This run uses the ASAP7 PDK with modified .lib files. The gates' delay, capacitance and power values were changed, so the results differ from those of the original ASAP7. The other PDK files (.lef, .gds, wire RC) are unchanged.

<file path="config.mk">
export PLATFORM = asap7
export DESIGN_NAME = pmem_arbiter
export DESIGN_NICKNAME = d
export VERILOG_FILES = /design/src/rtl/pmem_arbiter.sv
export SDC_FILE = /design/constraint.sdc
export NUM_CORES = 1
export LEC_CHECK = 0
export ABC_AREA = 1
export BUFFER_PORTS_ARGS = -buffer_cell BUFx2_ASAP7_75t_R
export CORE_AREA = 1 1 46.8 47
export CORNER = WC
export CTS_CLUSTER_SIZE = 28
export DETAILED_ROUTE_END_ITERATION = 12
export DIE_AREA = 0 0 47.8 48
export PLACE_DENSITY = 0.33
export SLEW_MARGIN = 20
export SYNTH_ARGS = -nofsm -noshare
export SYNTH_HDL_FRONTEND = slang
export SYNTH_SLANG_ARGS = --single-unit
export WC_NLDM_LIB_FILES = /design/modified/asap7sc7p5t_AO_RVT_SS_nldm_211120.lib /design/modified/asap7sc7p5t_INVBUF_RVT_SS_nldm_220122.lib /design/modified/asap7sc7p5t_OA_RVT_SS_nldm_211120.lib /design/modified/asap7sc7p5t_SIMPLE_RVT_SS_nldm_211120.lib /design/modified/asap7sc7p5t_SEQ_RVT_SS_nldm_220123.lib
</file>
<file path="constraint.sdc">
# times in ps, capacitances in fF
create_clock -name clk -period 241 [get_ports clk]
set_input_delay 36.15 -clock clk [delete_from_list [all_inputs] [get_ports clk]]
set_output_delay 36.15 -clock clk [all_outputs]
set_load 2 [all_outputs]
</file>
<file path="src/rtl/pmem_arbiter.sv">
// Round-robin arbiter sharing one line-granular physical-memory port between the I-side and D-side miss paths.
// Optional performance counters (grant and conflict counts) are built when PMEM_ARB_PERF_EN is defined.
module pmem_arbiter #(
  parameter int ADDR_W = 32,
  parameter int LINE_W = 256
) (
  input  logic              clk,
  input  logic              rst_n,
  input  logic              i_read,
  input  logic [ADDR_W-1:0] i_addr,
  output logic [LINE_W-1:0] i_rdata,
  output logic              i_resp,
  input  logic              d_read,
  input  logic              d_write,
  input  logic [ADDR_W-1:0] d_addr,
  input  logic [LINE_W-1:0] d_wdata,
  output logic [LINE_W-1:0] d_rdata,
  output logic              d_resp,
  output logic              pmem_read,
  output logic              pmem_write,
  output logic [ADDR_W-1:0] pmem_addr,
  output logic [LINE_W-1:0] pmem_wdata,
  input  logic [LINE_W-1:0] pmem_rdata,
  input  logic              pmem_resp
`ifdef PMEM_ARB_PERF_EN
  ,
  output logic [31:0]       perf_i_grants,
  output logic [31:0]       perf_d_grants,
  output logic [31:0]       perf_conflicts
`endif
);

  // Handshake: a requester raises read/write with a stable address (and data) and holds it
  // until its resp pulse; resp is pmem_resp passed through in the same cycle, so a side
  // must drop its request on the edge after resp or it is seen as a new request.
  typedef enum logic [1:0] {
    IDLE    = 2'd0,
    SERVE_I = 2'd1,
    SERVE_D = 2'd2
  } state_t;

  localparam logic GRANT_I = 1'b0;
  localparam logic GRANT_D = 1'b1;

  state_t state, state_next;
  logic   last_grant, last_grant_next;
  logic   i_req, d_req;

  assign i_req   = i_read;
  assign d_req   = d_read | d_write;
  assign i_rdata = pmem_rdata;
  assign d_rdata = pmem_rdata;

  always_ff @(posedge clk or negedge rst_n) begin
    if (!rst_n) begin
      state      <= IDLE;
      last_grant <= GRANT_I;
    end else begin
      state      <= state_next;
      last_grant <= last_grant_next;
    end
  end

  always_comb begin
    state_next      = state;
    last_grant_next = last_grant;
    pmem_read       = 1'b0;
    pmem_write      = 1'b0;
    pmem_addr       = '0;
    pmem_wdata      = '0;
    i_resp          = 1'b0;
    d_resp          = 1'b0;
    case (state)
      IDLE: begin
        // On a tie the side that did not win last time gets the port.
        if (i_req && d_req) begin
          if (last_grant == GRANT_I) begin
            state_next      = SERVE_D;
            last_grant_next = GRANT_D;
          end else begin
            state_next      = SERVE_I;
            last_grant_next = GRANT_I;
          end
        end else if (i_req) begin
          state_next      = SERVE_I;
          last_grant_next = GRANT_I;
        end else if (d_req) begin
          state_next      = SERVE_D;
          last_grant_next = GRANT_D;
        end
      end
      SERVE_I: begin
        pmem_read = i_read;
        pmem_addr = i_addr;
        i_resp    = pmem_resp;
        if (pmem_resp) state_next = IDLE;
      end
      SERVE_D: begin
        pmem_write = d_write;
        pmem_read  = d_read & ~d_write;
        pmem_addr  = d_addr;
        pmem_wdata = d_wdata;
        d_resp     = pmem_resp;
        if (pmem_resp) state_next = IDLE;
      end
      default: state_next = IDLE;
    endcase
  end

`ifdef PMEM_ARB_PERF_EN
  always_ff @(posedge clk or negedge rst_n) begin
    if (!rst_n) begin
      perf_i_grants  <= '0;
      perf_d_grants  <= '0;
      perf_conflicts <= '0;
    end else if (state == IDLE) begin
      if (state_next == SERVE_I) perf_i_grants <= perf_i_grants + 32'd1;
      if (state_next == SERVE_D) perf_d_grants <= perf_d_grants + 32'd1;
      if (i_req && d_req) perf_conflicts <= perf_conflicts + 32'd1;
    end
  end
`endif

endmodule

</file>
<file path="asap7_excerpts/config.mk">
# From asap7/config.mk (excerpt)
# A value set with ?= is a default, which the design's own settings replace.
export DONT_USE_CELLS          = *x1p*_ASAP7* *xp*_ASAP7*
export DONT_USE_CELLS          += SDF* ICG*
export PLACE_DENSITY ?= 0.60
export MIN_ROUTING_LAYER       ?= M2
export MIN_CLK_ROUTING_LAYER   ?= M4
export MAX_ROUTING_LAYER       ?= M7
</file>
<file path="asap7_excerpts/tech.lef">
# From asap7/lef/asap7_tech_1x_201209.lef (excerpt)
LAYER M1
  TYPE ROUTING ;
  DIRECTION VERTICAL ;
  PITCH 0.036 ;
  WIDTH 0.018 ;
END M1
LAYER M2
  TYPE ROUTING ;
  DIRECTION HORIZONTAL ;
  WIDTH 0.018 ;
  PITCH 0.045 0.036 ;
END M2
LAYER M3
  TYPE ROUTING ;
  DIRECTION VERTICAL ;
  PITCH 0.036 ;
  WIDTH 0.018 ;
END M3
LAYER M4
  TYPE ROUTING ;
  DIRECTION HORIZONTAL ;
  PITCH 0.048 ;
  WIDTH 0.024 ;
END M4
LAYER M5
  TYPE ROUTING ;
  DIRECTION VERTICAL ;
  PITCH 0.048 ;
  WIDTH 0.024 ;
END M5
LAYER M6
  TYPE ROUTING ;
  DIRECTION HORIZONTAL ;
  PITCH 0.064 ;
  WIDTH 0.032 ;
END M6
LAYER M7
  TYPE ROUTING ;
  DIRECTION VERTICAL ;
  PITCH 0.064 ;
  WIDTH 0.032 ;
  TYPE ROUTING ;
  DIRECTION VERTICAL ;
END M7
# From asap7/lef/asap7sc7p5t_28_R_1x_220121a.lef (excerpt)
SITE asap7sc7p5t
  CLASS CORE ;
  SIZE 0.054 BY 0.270 ;
END asap7sc7p5t
</file>
<file path="asap7_excerpts/setRC.tcl">
# From asap7/setRC.tcl (excerpt)
# Resistance in kohm and capacitance in fF, per um of wire. Final timing uses extracted values instead.
set_layer_rc -layer M2 -resistance 4.62311E-02 -capacitance 1.84542E-01
set_layer_rc -layer M3 -resistance 3.63251E-02 -capacitance 1.53955E-01
set_layer_rc -layer M4 -resistance 2.03083E-02 -capacitance 1.89434E-01
set_layer_rc -layer M5 -resistance 1.93005E-02 -capacitance 1.71593E-01
set_layer_rc -layer M6 -resistance 1.18619E-02 -capacitance 1.76146E-01
set_layer_rc -layer M7 -resistance 1.25311E-02 -capacitance 1.47030E-01
set_wire_rc -signal -resistance 3.23151E-02 -capacitance 1.73323E-01
set_wire_rc -clock -resistance 5.13971E-02 -capacitance 1.44549E-01
</file>
<file path="asap7_excerpts/modified/cells.lib">
/* modified .lib (not the original values) */
/* Excerpt of the modified library that the flow read. It holds, for a selection of cell families,
   the type with the most total area after synthesis of the first run. It also covers part of the
   worst setup path after synthesis of the first run. Some of that path's arcs have their delay
   table, with only the index points near the path's slews and loads. Further tables are examples,
   with their first few index points only. Units and nominal conditions, the same in each file, are
   given once. Everything else is left out. */
/* /design/modified/asap7sc7p5t_AO_RVT_SS_nldm_211120.lib (modified) */
library (asap7sc7p5t_AO_RVT_SS_nldm_211120) {
  delay_model : table_lookup;
  capacitive_load_unit (1,ff);
  leakage_power_unit : "1pW";
  time_unit : "1ps";
  voltage_unit : "1V";
  input_threshold_pct_fall : 50;
  input_threshold_pct_rise : 50;
  nom_voltage : 0.63;
  output_threshold_pct_fall : 50;
  output_threshold_pct_rise : 50;
  slew_lower_threshold_pct_fall : 10;
  slew_lower_threshold_pct_rise : 10;
  slew_upper_threshold_pct_fall : 90;
  slew_upper_threshold_pct_rise : 90;
  lu_table_template (delay_template_7x7_x1) {
    variable_1 : input_net_transition;
    variable_2 : total_output_net_capacitance;
  }
  power_lut_template (power_template_7x7_x1) {
    variable_1 : input_transition_time;
    variable_2 : total_output_net_capacitance;
  }
  cell (AO22x1_ASAP7_75t_R) {
    area : 0.13122;
    leakage_power () {
      value : 830.566;
    }
    pin (Y) {
      direction : output;
      function : "(A1 * A2) + (B1 * B2)";
      timing () {
        related_pin : "A1";
        timing_sense : positive_unate;
        timing_type : combinational;
        cell_rise (delay_template_7x7_x1) {
          index_1 ("5, 10, 20");
          index_2 ("0.72, 1.44");
          values ( \
            "15.6398, 18.5527", \
            "16.3358, 19.2485", \
            "17.6631, 20.5727" \
          );
        }
      }
      internal_power () {
        related_pin : "B2";
        when : "(!A1 * !A2 * B1)";
        rise_power (power_template_7x7_x1) {
          index_1 ("5, 10, 20");
          index_2 ("0.72, 1.44");
          values ( \
            "0.120185, 0.124669", \
            "0.117915, 0.122124", \
            "0.113978, 0.117589" \
          );
        }
      }
    }
    pin (A1) {
      direction : input;
      capacitance : 0.305725;
      rise_capacitance : 0.305725;
      fall_capacitance : 0.304495;
    }
    pin (A2) {
      direction : input;
      capacitance : 0.334998;
      rise_capacitance : 0.332908;
      fall_capacitance : 0.334998;
    }
    pin (B1) {
      direction : input;
      capacitance : 0.325433;
      rise_capacitance : 0.325433;
      fall_capacitance : 0.321223;
    }
    pin (B2) {
      direction : input;
      capacitance : 0.347935;
      rise_capacitance : 0.347935;
      fall_capacitance : 0.347774;
    }
  }
}
/* /design/modified/asap7sc7p5t_INVBUF_RVT_SS_nldm_220122.lib (modified) */
library (asap7sc7p5t_INVBUF_RVT_SS_nldm_211120) {
  lu_table_template (delay_template_7x7_x1) {
    variable_1 : input_net_transition;
    variable_2 : total_output_net_capacitance;
  }
  power_lut_template (power_template_7x7_x1) {
    variable_1 : input_transition_time;
    variable_2 : total_output_net_capacitance;
  }
  cell (BUFx12f_ASAP7_75t_R) {
    area : 0.26244;
    pin (Y) {
      direction : output;
      function : "A";
      timing () {
        related_pin : "A";
        timing_sense : positive_unate;
        timing_type : combinational;
        cell_rise (delay_template_7x7_x1) {
          index_1 ("20, 40, 80");
          index_2 ("5.76, 11.52, 23.04");
          values ( \
            "19.5792, 22.4749, 27.6255", \
            "24.383, 27.3055, 32.4237", \
            "31.1636, 34.1731, 39.4408" \
          );
        }
      }
    }
    pin (A) {
      direction : input;
      capacitance : 2.26282;
      rise_capacitance : 2.26282;
      fall_capacitance : 2.26181;
    }
  }
  cell (BUFx2_ASAP7_75t_R) {
    area : 0.0729;
    leakage_power () {
      value : 792.078;
    }
    pin (Y) {
      direction : output;
      function : "A";
      internal_power () {
        related_pin : "A";
        rise_power (power_template_7x7_x1) {
          index_1 ("5, 10");
          index_2 ("1.44, 2.88");
          values ( \
            "0.117763, 0.123127", \
            "0.116135, 0.121319" \
          );
        }
      }
    }
    pin (A) {
      direction : input;
      capacitance : 0.52676;
      rise_capacitance : 0.52676;
      fall_capacitance : 0.52663;
    }
  }
  cell (INVx1_ASAP7_75t_R) {
    area : 0.04374;
    leakage_power () {
      value : 318.221;
    }
    pin (Y) {
      direction : output;
      function : "!A";
    }
    pin (A) {
      direction : input;
      capacitance : 0.584554;
      rise_capacitance : 0.584554;
      fall_capacitance : 0.583893;
    }
  }
  cell (INVx5_ASAP7_75t_R) {
    area : 0.10206;
    pin (Y) {
      direction : output;
      function : "!A";
      timing () {
        related_pin : "A";
        timing_sense : negative_unate;
        timing_type : combinational;
        cell_rise (delay_template_7x7_x1) {
          index_1 ("40, 80");
          index_2 ("5.76, 11.52");
          values ( \
            "20.4528, 28.1883", \
            "27.096, 38.0429" \
          );
        }
      }
    }
    pin (A) {
      direction : input;
      capacitance : 2.72477;
      rise_capacitance : 2.72477;
      fall_capacitance : 2.72189;
    }
  }
}
/* /design/modified/asap7sc7p5t_OA_RVT_SS_nldm_211120.lib (modified) */
library (asap7sc7p5t_OA_RVT_SS_nldm_211120) {
  lu_table_template (delay_template_7x7_x1) {
    variable_1 : input_net_transition;
    variable_2 : total_output_net_capacitance;
  }
  cell (OAI21x1_ASAP7_75t_R) {
    area : 0.11664;
    leakage_power () {
      value : 1355.54;
    }
    pin (Y) {
      direction : output;
      function : "(!A1 * !A2) + (!B)";
      timing () {
        related_pin : "A1";
        timing_sense : negative_unate;
        timing_type : combinational;
        cell_rise (delay_template_7x7_x1) {
          index_1 ("5, 10");
          index_2 ("0.72, 1.44");
          values ( \
            "12.3919, 16.2264", \
            "13.5488, 17.3651" \
          );
        }
      }
    }
    pin (A1) {
      direction : input;
      capacitance : 0.802027;
      rise_capacitance : 0.802027;
      fall_capacitance : 0.794414;
    }
    pin (A2) {
      direction : input;
      capacitance : 0.682006;
      rise_capacitance : 0.682006;
      fall_capacitance : 0.680549;
    }
    pin (B) {
      direction : input;
      capacitance : 0.910697;
      rise_capacitance : 0.909979;
      fall_capacitance : 0.910697;
    }
  }
}
/* /design/modified/asap7sc7p5t_SIMPLE_RVT_SS_nldm_211120.lib (modified) */
library (asap7sc7p5t_SIMPLE_RVT_SS_nldm_211120) {
  lu_table_template (delay_template_7x7_x1) {
    variable_1 : input_net_transition;
    variable_2 : total_output_net_capacitance;
  }
  power_lut_template (power_template_7x7_x1) {
    variable_1 : input_transition_time;
    variable_2 : total_output_net_capacitance;
  }
  cell (AND3x4_ASAP7_75t_R) {
    area : 0.20412;
    leakage_power () {
      value : 2670.21;
    }
    pin (Y) {
      direction : output;
      function : "(A * B * C)";
      timing () {
        related_pin : "A";
        timing_sense : positive_unate;
        timing_type : combinational;
        cell_rise (delay_template_7x7_x1) {
          index_1 ("5, 10, 20, 40");
          index_2 ("2.88, 5.76");
          values ( \
            "20.4397, 24.1123", \
            "21.1799, 24.8633", \
            "22.7949, 26.4722", \
            "26.3096, 30.0046" \
          );
        }
      }
      internal_power () {
        related_pin : "C";
        rise_power (power_template_7x7_x1) {
          index_1 ("5, 10");
          index_2 ("2.88, 5.76");
          values ( \
            "0.291969, 0.300369", \
            "0.290521, 0.299059" \
          );
        }
      }
    }
    pin (A) {
      direction : input;
      capacitance : 0.966837;
      rise_capacitance : 0.966352;
      fall_capacitance : 0.966837;
    }
    pin (B) {
      direction : input;
      capacitance : 0.923146;
      rise_capacitance : 0.923146;
      fall_capacitance : 0.888936;
    }
    pin (C) {
      direction : input;
      capacitance : 0.956281;
      rise_capacitance : 0.956281;
      fall_capacitance : 0.919925;
    }
  }
  cell (NAND2x1_ASAP7_75t_R) {
    area : 0.08748;
    leakage_power () {
      value : 764.925;
    }
    pin (Y) {
      direction : output;
      function : "(!A) + (!B)";
      timing () {
        related_pin : "A";
        timing_sense : negative_unate;
        timing_type : combinational;
        cell_rise (delay_template_7x7_x1) {
          index_1 ("5, 10, 20");
          index_2 ("0.72, 1.44, 2.88");
          values ( \
            "7.5481, 9.9415, 14.6274", \
            "8.3772, 10.7912, 15.4965", \
            "10.1611, 12.5604, 17.266" \
          );
        }
      }
    }
    pin (A) {
      direction : input;
      capacitance : 0.91565;
      rise_capacitance : 0.91565;
      fall_capacitance : 0.883496;
    }
    pin (B) {
      direction : input;
      capacitance : 0.9152;
      rise_capacitance : 0.915108;
      fall_capacitance : 0.9152;
    }
  }
  cell (NOR2x1_ASAP7_75t_R) {
    area : 0.08748;
    leakage_power () {
      value : 973.822;
    }
    pin (Y) {
      direction : output;
      function : "(!A * !B)";
      timing () {
        related_pin : "A";
        timing_sense : negative_unate;
        timing_type : combinational;
        cell_rise (delay_template_7x7_x1) {
          index_1 ("5, 10, 20");
          index_2 ("0.72, 1.44");
          values ( \
            "7.80903, 10.4131", \
            "8.72301, 11.3464", \
            "10.3052, 12.9482" \
          );
        }
      }
    }
    pin (A) {
      direction : input;
      capacitance : 0.799174;
      rise_capacitance : 0.776128;
      fall_capacitance : 0.799174;
    }
    pin (B) {
      direction : input;
      capacitance : 0.812306;
      rise_capacitance : 0.812306;
      fall_capacitance : 0.810841;
    }
  }
  cell (TIEHIx1_ASAP7_75t_R) {
    area : 0.04374;
    leakage_power () {
      value : 0.552975;
    }
    pin (H) {
      direction : output;
      function : "1";
    }
  }
}
/* /design/modified/asap7sc7p5t_SEQ_RVT_SS_nldm_220123.lib (modified) */
library (asap7sc7p5t_SEQ_RVT_SS_nldm_220123) {
  lu_table_template (delay_template_7x7) {
    variable_1 : input_net_transition;
    variable_2 : total_output_net_capacitance;
  }
  cell (DFFASRHQNx1_ASAP7_75t_R) {
    area : 0.37908;
    leakage_power () {
      value : 1721.89;
    }
    pin (QN) {
      direction : output;
      function : "IQN";
      timing () {
        related_pin : "CLK";
        timing_sense : non_unate;
        timing_type : rising_edge;
        cell_fall (delay_template_7x7) {
          index_1 ("5, 10");
          index_2 ("1.44, 2.88, 5.76");
          values ( \
            "69.9648, 81.0373, 97.0663", \
            "71.4102, 82.485, 98.5031" \
          );
        }
      }
    }
    pin (CLK) {
      direction : input;
      capacitance : 0.316807;
      rise_capacitance : 0.316807;
      fall_capacitance : 0.316379;
    }
    pin (D) {
      direction : input;
      capacitance : 0.385302;
      rise_capacitance : 0.385302;
      fall_capacitance : 0.380836;
    }
    pin (RESETN) {
      direction : input;
      capacitance : 0.513938;
      rise_capacitance : 0.513938;
      fall_capacitance : 0.511778;
    }
    pin (SETN) {
      direction : input;
      capacitance : 0.749279;
      rise_capacitance : 0.749279;
      fall_capacitance : 0.748907;
    }
    ff (IQN,IQNN) {
      clear : "!SETN";
      clocked_on : "CLK";
      next_state : "!D";
      preset : "!RESETN";
    }
  }
}
</file>
(results with the modified .lib)
The excerpt's cells in the synthesized netlist of the first run
{"cell_type": "AND3x4", "n": 200, "area_um2": 40.824}
{"cell_type": "BUFx2", "n": 522, "area_um2": 38.054}
{"cell_type": "BUFx12f", "n": 23, "area_um2": 6.036}
{"cell_type": "AO22x1", "n": 23, "area_um2": 3.018}
{"cell_type": "DFFASRHQNx1", "n": 3, "area_um2": 1.137}
{"cell_type": "NAND2x1", "n": 6, "area_um2": 0.525}
{"cell_type": "NOR2x1", "n": 4, "area_um2": 0.350}
{"cell_type": "INVx1", "n": 6, "area_um2": 0.262}
{"cell_type": "OAI21x1", "n": 1, "area_um2": 0.117}
{"cell_type": "INVx5", "n": 1, "area_um2": 0.102}
{"cell_type": "TIEHIx1", "n": 1, "area_um2": 0.044}
{"cell_type": "types not in the excerpt (10)", "n": 106, "area_um2": 10.687}
{"cell_type": "total", "n": 896, "area_um2": 101.156}

Worst setup path after synthesis of the first run, arc by arc
OpenSTA, ideal clock, no wires.
{"block": "synth_path_start", "path_kind": "reg2out", "launch_clock_arrival_ps": 0.0}
{"cell_type": "DFFASRHQNx1", "arc": "CLK->QN", "edges": "rise->fall", "input_slew_ps": 0.0, "output_load_fF": 5.67, "cell_delay_ps": 95.1}
{"cell_type": "INVx5", "arc": "A->Y", "edges": "fall->rise", "input_slew_ps": 67.2, "output_load_fF": 10.01, "cell_delay_ps": 32.3}
{"cell_type": "BUFx12f", "arc": "A->Y", "edges": "rise->rise", "input_slew_ps": 39.3, "output_load_fF": 22.63, "cell_delay_ps": 32.1}
{"cell_type": "BUFx12f", "arc": "A->Y", "edges": "rise->rise", "input_slew_ps": 26.1, "output_load_fF": 9.66, "cell_delay_ps": 23.0}
{"cell_type": "AND3x4", "arc": "A->Y", "edges": "rise->rise", "input_slew_ps": 14.1, "output_load_fF": 2.00, "cell_delay_ps": 20.7}
{"block": "synth_path_end", "arrival_time_ps": 203.2, "required_ps": 204.9, "setup_slack_ps": 1.7}

(results with the modified .lib)
==> metrics.md, run 1 <==
| Metric | Value |
|---|---|
| CP endpoint kind | primary output |
| Post-route setup slack | -52.6 ps |
| Row count | 170 |
| VDD IR-drop max | 3.70 mV |
| Worst slew pin tran | 76.9 ps |
| Clock Skew | 0.578 ps |
| Hold Fails Final Rpt | 0 |
| Yosys reg bits | 3 |
| Share of cells above drive strength 1 | 93.0% |
| Clk Latency, worst-skew pair | 35 ps |
| Syn Inst Count | 896 |
| Area of the multi-input gates | 53.3 um2 |
| Cell Pwr Density | 20,400 nW/um2 |
| Largest net degree at the start of global routing | 40 |
| Routed wire length | 13,600 um |
| Place WS | -41.4 ps |
| Critical path class | reg -> out |
| Core Region | 2100 um2 |
| Synth Area per Inst | 0.113 um2 |
| Xor/xnor share of the synthesized area | 0% |
| Inserted Clock Buffers | 3 |
| Area delta synth->final | 36.6% |
| Max_slew headroom | 76.0% |
| Filler Cell Count | 7,527 |
| WL M2 | 3030 um |
| RSZ-0062 raised after global routing | yes |
| Hpwl dp | 13,000 um |
| Maxcap violations | 0 |
| Flop pwr share | 1.1% |
| Setup TNS | -12,630 ps |
| DR WL M3 | 3160 um |
| Combinational share of power | 96.3% |
| Post-synthesis sequential area ratio | 1.12% |
| Most common cell after layout, fill and taps aside | BUFx2 |
| Startpoint types | register |
| DR iter-0 viols | 101 |
| # diodes | 0 |
| Worst Hold Class | in -> async |
| Compound-cell area share of the yosys netlist | 4.94% |
| Root buffer cell | BUFx16f |
| Power share of the clock group | 2.6% |
| Routed Antenna Nets | 0 |
| Clock sink total | 3 |
| P_leak | 1.21 uW |
| Initial Util | 4.82% |
| Largest family of logic cells by synthesized area | simple AND/OR/NAND/NOR gates |
| Die height | 48 um |
| Slew Limit Fails | 0 |
| Mapped Area | 101 um2 |
| Simple-Gate Fraction of Synth Area | 46.9% |
| Synth cell types | 21 |
| Die width | 47.8 um |
| DR WL M4 | 3850 um |
| Most frequent cells in the layout | BUFx2, AND3x4, BUFx6f, BUFx3, AND3x1 |
| Drt via density | 6.32 |
| Failing checks | negative setup slack |
| Switching Share | 47.9% |
| Internal power | 1470 uW |
| # DRC | 0 |
| GR Overflow Total | 0 |
| Longest Clk Path Bufs | 2 |
| Ports | 1,386 |
| Yosys synthesis warning count | 1 |
| Final setup viols | 292 |
| Fin crit share | 122% |
| Critical path data arrival time | 257 ps |
| Full die area | 2290 um2 |
| TritonRoute pass-1 iters | 4 |
| CP Max Fanout | 8 |
| Register area | 1.14 um2 |
| Fmax | 3.41 GHz |
| Adder-cell area share of the yosys netlist | 0% |
| Number of global-route vias before repair | 8,407 |
| TritonCTS clock tree | done |
| Total GRT Usage | 6.74% |
| Buffers on Ports | 617 |
| DR WL/cell | 9.47 um |
| Fin crit period | 294 ps |
| Gp weighted congestion | 0.566 |
| # nets final | 1,597 |
| First-pass GRT wire length | 15,200 um |
| Finished Core Util | 6.58% |
| Worst-path clk slew | 7 ps |
| Vias post-DR | 9,098 |
| Htree depth | 1 |
| NetSw | 1350 uW |
| Outcome | finished, violations left |
| Critical path required time | 205 ps |
## logic make-up after synthesis
group / after synthesis
buffers and inverters: 583
AND/OR/NAND/NOR: 272
AO/OA/AOI/OAI: 37
flip-flops: 3
other: 1
## routing by layer
metal | track usage (%) | vias up | share of wire [%]
M1 | - | 2667 | -
M2 | 8.35 | 3998 | 22
M3 | 6.83 | 1084 | 23
M4 | 10.4 | 1066 | 28
M5 | 8.98 | 245 | 23
M6 | 1.84 | 38 | 2.9
M7 | 0.0478 | - | 0.12
## worst max-delay path, stage by stage (launching register included)
cell	delay, ps
DFFASRHQNx1	68
BUFx6f	31
INVx13	13
BUFx6f	26
BUFx6f	23
AND3x1	20
BUFx2	28
## path summary, 6_finish.rpt
| kind | depth (start not counted) | from | slack, ps | endpoint |
|---|---|---|---|---|
| max | 6 | state[1] | -53 | pmem_wdata[6] |
| min | 2 | rst_n | 15 | last_grant |
| max reg2reg | 6 | state[0] | 37 | last_grant |
| min reg2reg | 3 | last_grant | 75 | state[0] |
| max in group asynchronous | 2 | rst_n | 214 | state[0] |
| min in group clk | 3 | i_read | 25 | state[0] |
## power groups by stage
stage / clock network (uW) / logic [uW] / registers (uW)
detailed placement: 0 / 2280 / 33.1
finish: 72.2 / 2710 / 32.0
global route: 73.7 / 2900 / 32.3
CTS: 72.3 / 2640 / 32.0
global placement: 0 / 2280 / 32.7
floorplan: 0 / 1630 / 34.6
## flip-flops by register name (all words and copies together) (netlist names)
register,count
last_grant,1
state,2
## area by class of cell
type                            instances  area share (%)
Clock buffer                            4           0.749
Inverter                                8           0.391
Multi-Input combinational cell        309            38.6
Sequential cell                         3           0.823
Tap cell                              426            8.99
Tie cell                                3          0.0950
Timing Repair Buffer                  686            50.3
Timing Repair inverter                  1          0.0844
## synthesized netlist by cell type
cell / n / area, um2
NOR2x1: 4 / 0.350
BUFx2: 522 / 38.1
INVx2: 1 / 0.0583
AND3x4: 200 / 40.8
AND3x2: 12 / 1.22
NAND2x1: 6 / 0.525
AO22x2: 10 / 1.46
OAI21x1: 1 / 0.117
AOI211x1: 1 / 0.175
TIEHIx1: 1 / 0.0437
INVx5: 1 / 0.102
AO22x1: 23 / 3.02
DFFASRHQNx1: 3 / 1.14
NOR2x2: 2 / 0.292
BUFx12f: 23 / 6.04
BUFx3: 24 / 2.10
AOI21x1: 2 / 0.233
INVx1: 6 / 0.262
BUFx6f: 6 / 0.875
AND3x1: 47 / 4.11
NAND3x1: 1 / 0.160
## per-stage QoR
step | power (uW) | area [um2] | cells | hold WS, ps
global route | 3010 | 138 | 1440 | 18.6
finish | 2820 | 138 | 1440 | 14.9
CTS | 2740 | 131 | 1435 | 17.8
detailed placement | 2310 | 118 | 1422 | 34.0
floorplan | 1660 | 101 | 898 | 14.1
global placement | 2310 | 118 | 1422 | 34.1
## what timing repair did
action	in CTS	in global routing
hold buffers	1	0
resized for setup	365	233
endpoints found under the hold margin	3	0
pin swaps	1	1
setup buffers	2	0
endpoints found under the setup margin	294	292
gates cloned	6	5
Power figures use the tool's default switching activity.
==> inputs of run 2 (changes only) <==
PLACE_DENSITY = 0.3   (was 0.33)
(results with the modified .lib)
==> run 2 against run 1 <==
  * The flow still finishes with violations (negative setup slack)
  * Non-clock buffer count rose by 17
  * Cell area down 4.6%
  * Utilization decreased by 0.30 points
  * Critical path depth unchanged
  * Sequential cell count is the same
  * Wire length up 2.6%
  * Maximum frequency is 4.9% lower
  * Combinational power shrank 5%
  * Register-to-register slack got worse by 18 ps
  * Worst setup slack got worse by 15 ps
  * First-iteration DRC count rose by 53%
  * Largest cell class unchanged
==> metrics.md, run 2 (synthesized netlist as in run 1, its figures left out) <==
| Metric | Value |
|---|---|
| CP cell instances | BUFx6f, CKINVDCx16, BUFx3, BUFx12f, AND3x4, BUFx2 |
| First-pass GRT wire length | 15,500 um |
| Hpwl dp | 13,200 um |
| Critical path data arrival time | 273 ps |
| Routed wire length | 14,000 um |
| Die width | 47.8 um |
| Fin crit period | 309 ps |
| Root buffer cell | BUFx16f |
| Largest net degree at the start of global routing | 32 |
| Maxcap violations | 0 |
| Largest Register | state |
| # DRC | 0 |
| Max reg flops | 2 |
| Most frequent cells in the layout | BUFx2, AND3x4, BUFx6f, AND3x1, BUFx3 |
| Row count | 170 |
| DR WL M3 | 3500 um |
| Vias post-DR | 9,260 |
| Hold Fails Final Rpt | 0 |
| TritonCTS clock tree | done |
| Setup TNS | -16,699 ps |
| Core Region | 2100 um2 |
| # nets final | 1,614 |
| Final setup viols | 292 |
| Slowest stage delay, CP | 70 ps |
| GR Overflow Total | 0 |
| Post-route setup slack | -67.7 ps |
| Startpoint types | register |
| Longest Clk Path Bufs | 2 |
| CP max stage cell | DFFASRHQNx1 |
| Clock Skew | 0.537 ps |
| Critical path required time | 205 ps |
| Full die area | 2290 um2 |
| Ports | 1,386 |
| Filler Cell Count | 7,620 |
| Total GRT Usage | 6.83% |
| CP endpoint kind | primary output |
| TritonRoute pass-1 iters | 4 |
| VDD IR-drop max | 3.83 mV |
| DR WL M4 | 3840 um |
| Initial Util | 4.82% |
| Area delta synth->final | 30.3% |
| DR iter-0 viols | 155 |
| Fin crit share | 128% |
| Htree depth | 1 |
| Failing checks | negative setup slack |
| Most common cell after layout, fill and taps aside | BUFx2 |
| Routed Antenna Nets | 0 |
| Number of global-route vias before repair | 8,473 |
| Cell Pwr Density | 20,300 nW/um2 |
| Critical path class | reg -> out |
| DR WL/cell | 9.60 um |
| Worst slew pin tran | 82.8 ps |
| Buffers on Ports | 617 |
| Worst-path clk slew | 7 ps |
| Gp weighted congestion | 0.568 |
| Share of cells above drive strength 1 | 92.7% |
| Slew Limit Fails | 0 |
| Drt via density | 6.36 |
| Outcome | finished, violations left |
| RSZ-0062 raised after global routing | yes |
| Fin Hold WS | 16.5 ps |
| Top Registers | state x2, last_grant x1 |
| Fmax | 3.24 GHz |
| P_leak | 1.07 uW |
| Inserted Clock Buffers | 3 |
| # diodes | 0 |
| Die height | 48 um |
| Clock sink total | 3 |
| Max_slew headroom | 74.1% |
| CP Max Fanout | 29 |
| Worst Hold Class | in -> async |
| WL M2 | 3440 um |
| Clk Latency, worst-skew pair | 34 ps |
[run 2: cell count changes in the layout (fill, tap and decap cells not counted), moves of 2 or more]
cell	delta
BUFx3	-38
AND3x4	-2
BUFx12f	-30
AND3x1	+4
BUFx4f	+3
BUFx2	+126
BUFx16f	+5
BUFx6f	-52
AND3x2	-2
BUFx24	+3
[run 2: metrics by stage]
| step | setup WS (ps) | cell area (um2) | power (uW) | util [%] | cells |
|---|---|---|---|---|---|
| final | -67.7 | 132 | 2680 | 6.28 | 1457 |
| after global routing | -78.9 | 132 | 2860 | 6.28 | 1457 |
| after CTS | -72.1 | 123 | 2490 | 5.86 | 1424 |
| after detailed placement | -43.6 | 119 | 2320 | 5.65 | 1418 |
| after global placement | -42.1 | 119 | 2330 | 5.65 | 1418 |
| after floorplan | 1.67 | 101 | 1660 | - | 898 |
[run 2: final cells by class]
class	count	area [um2]	area share (%)
repair inverters	1	0.219	0.166
inverters	8	0.758	0.575
well taps	426	12.4	9.43
multi-input cells	309	53.0	40.2
flip-flops and latches	3	1.14	0.863
tie cells	3	0.131	0.0996
clock buffers	4	1.04	0.786
repair buffers	703	63.0	47.8
[run 2: timing repair]
item,in CTS,in global routing
pin swaps,12,1
endpoints found under the setup margin,292,292
endpoints found under the hold margin,3,0
setup buffers,0,19
hold buffers,1,0
gates resized for setup,121,174
cloned,1,14
[run 2: worst max-delay path, delay by kind of cell (launching register included)]
kind,cells,cell delay [ps]
buffers and inverters,5,121
flip-flops,1,70
AND/OR/NAND/NOR,1,25
[run 2: final timing paths]
| check | startpoint | end | slack (ps) | cells after the start |
|---|---|---|---|---|
| min in group clk | i_read | state[0] | 24 | 3 |
| setup reg to reg | state[0] | last_grant | 20 | 6 |
| max in group asynchronous | rst_n | state[0] | 212 | 2 |
| hold / removal | rst_n | last_grant | 17 | 2 |
| hold reg to reg | last_grant | state[0] | 72 | 3 |
| setup / recovery | state[1] | pmem_wdata[105] | -68 | 6 |
[run 2: routing by layer]
metal | GRT usage, % | up-vias | part of all wire, %
M7 | 0.0143 | - | 0.079
M6 | 1.95 | 30 | 3.0
M5 | 7.99 | 251 | 20
M4 | 10.3 | 1033 | 27
M3 | 7.34 | 1089 | 25
M2 | 9.10 | 4156 | 25
M1 | - | 2701 | -
[run 2: power by group]
group          internal [uW]  switching [uW]
Sequential              28.2            3.93
Clock                   60.3            11.5
Combinational           1260            1310
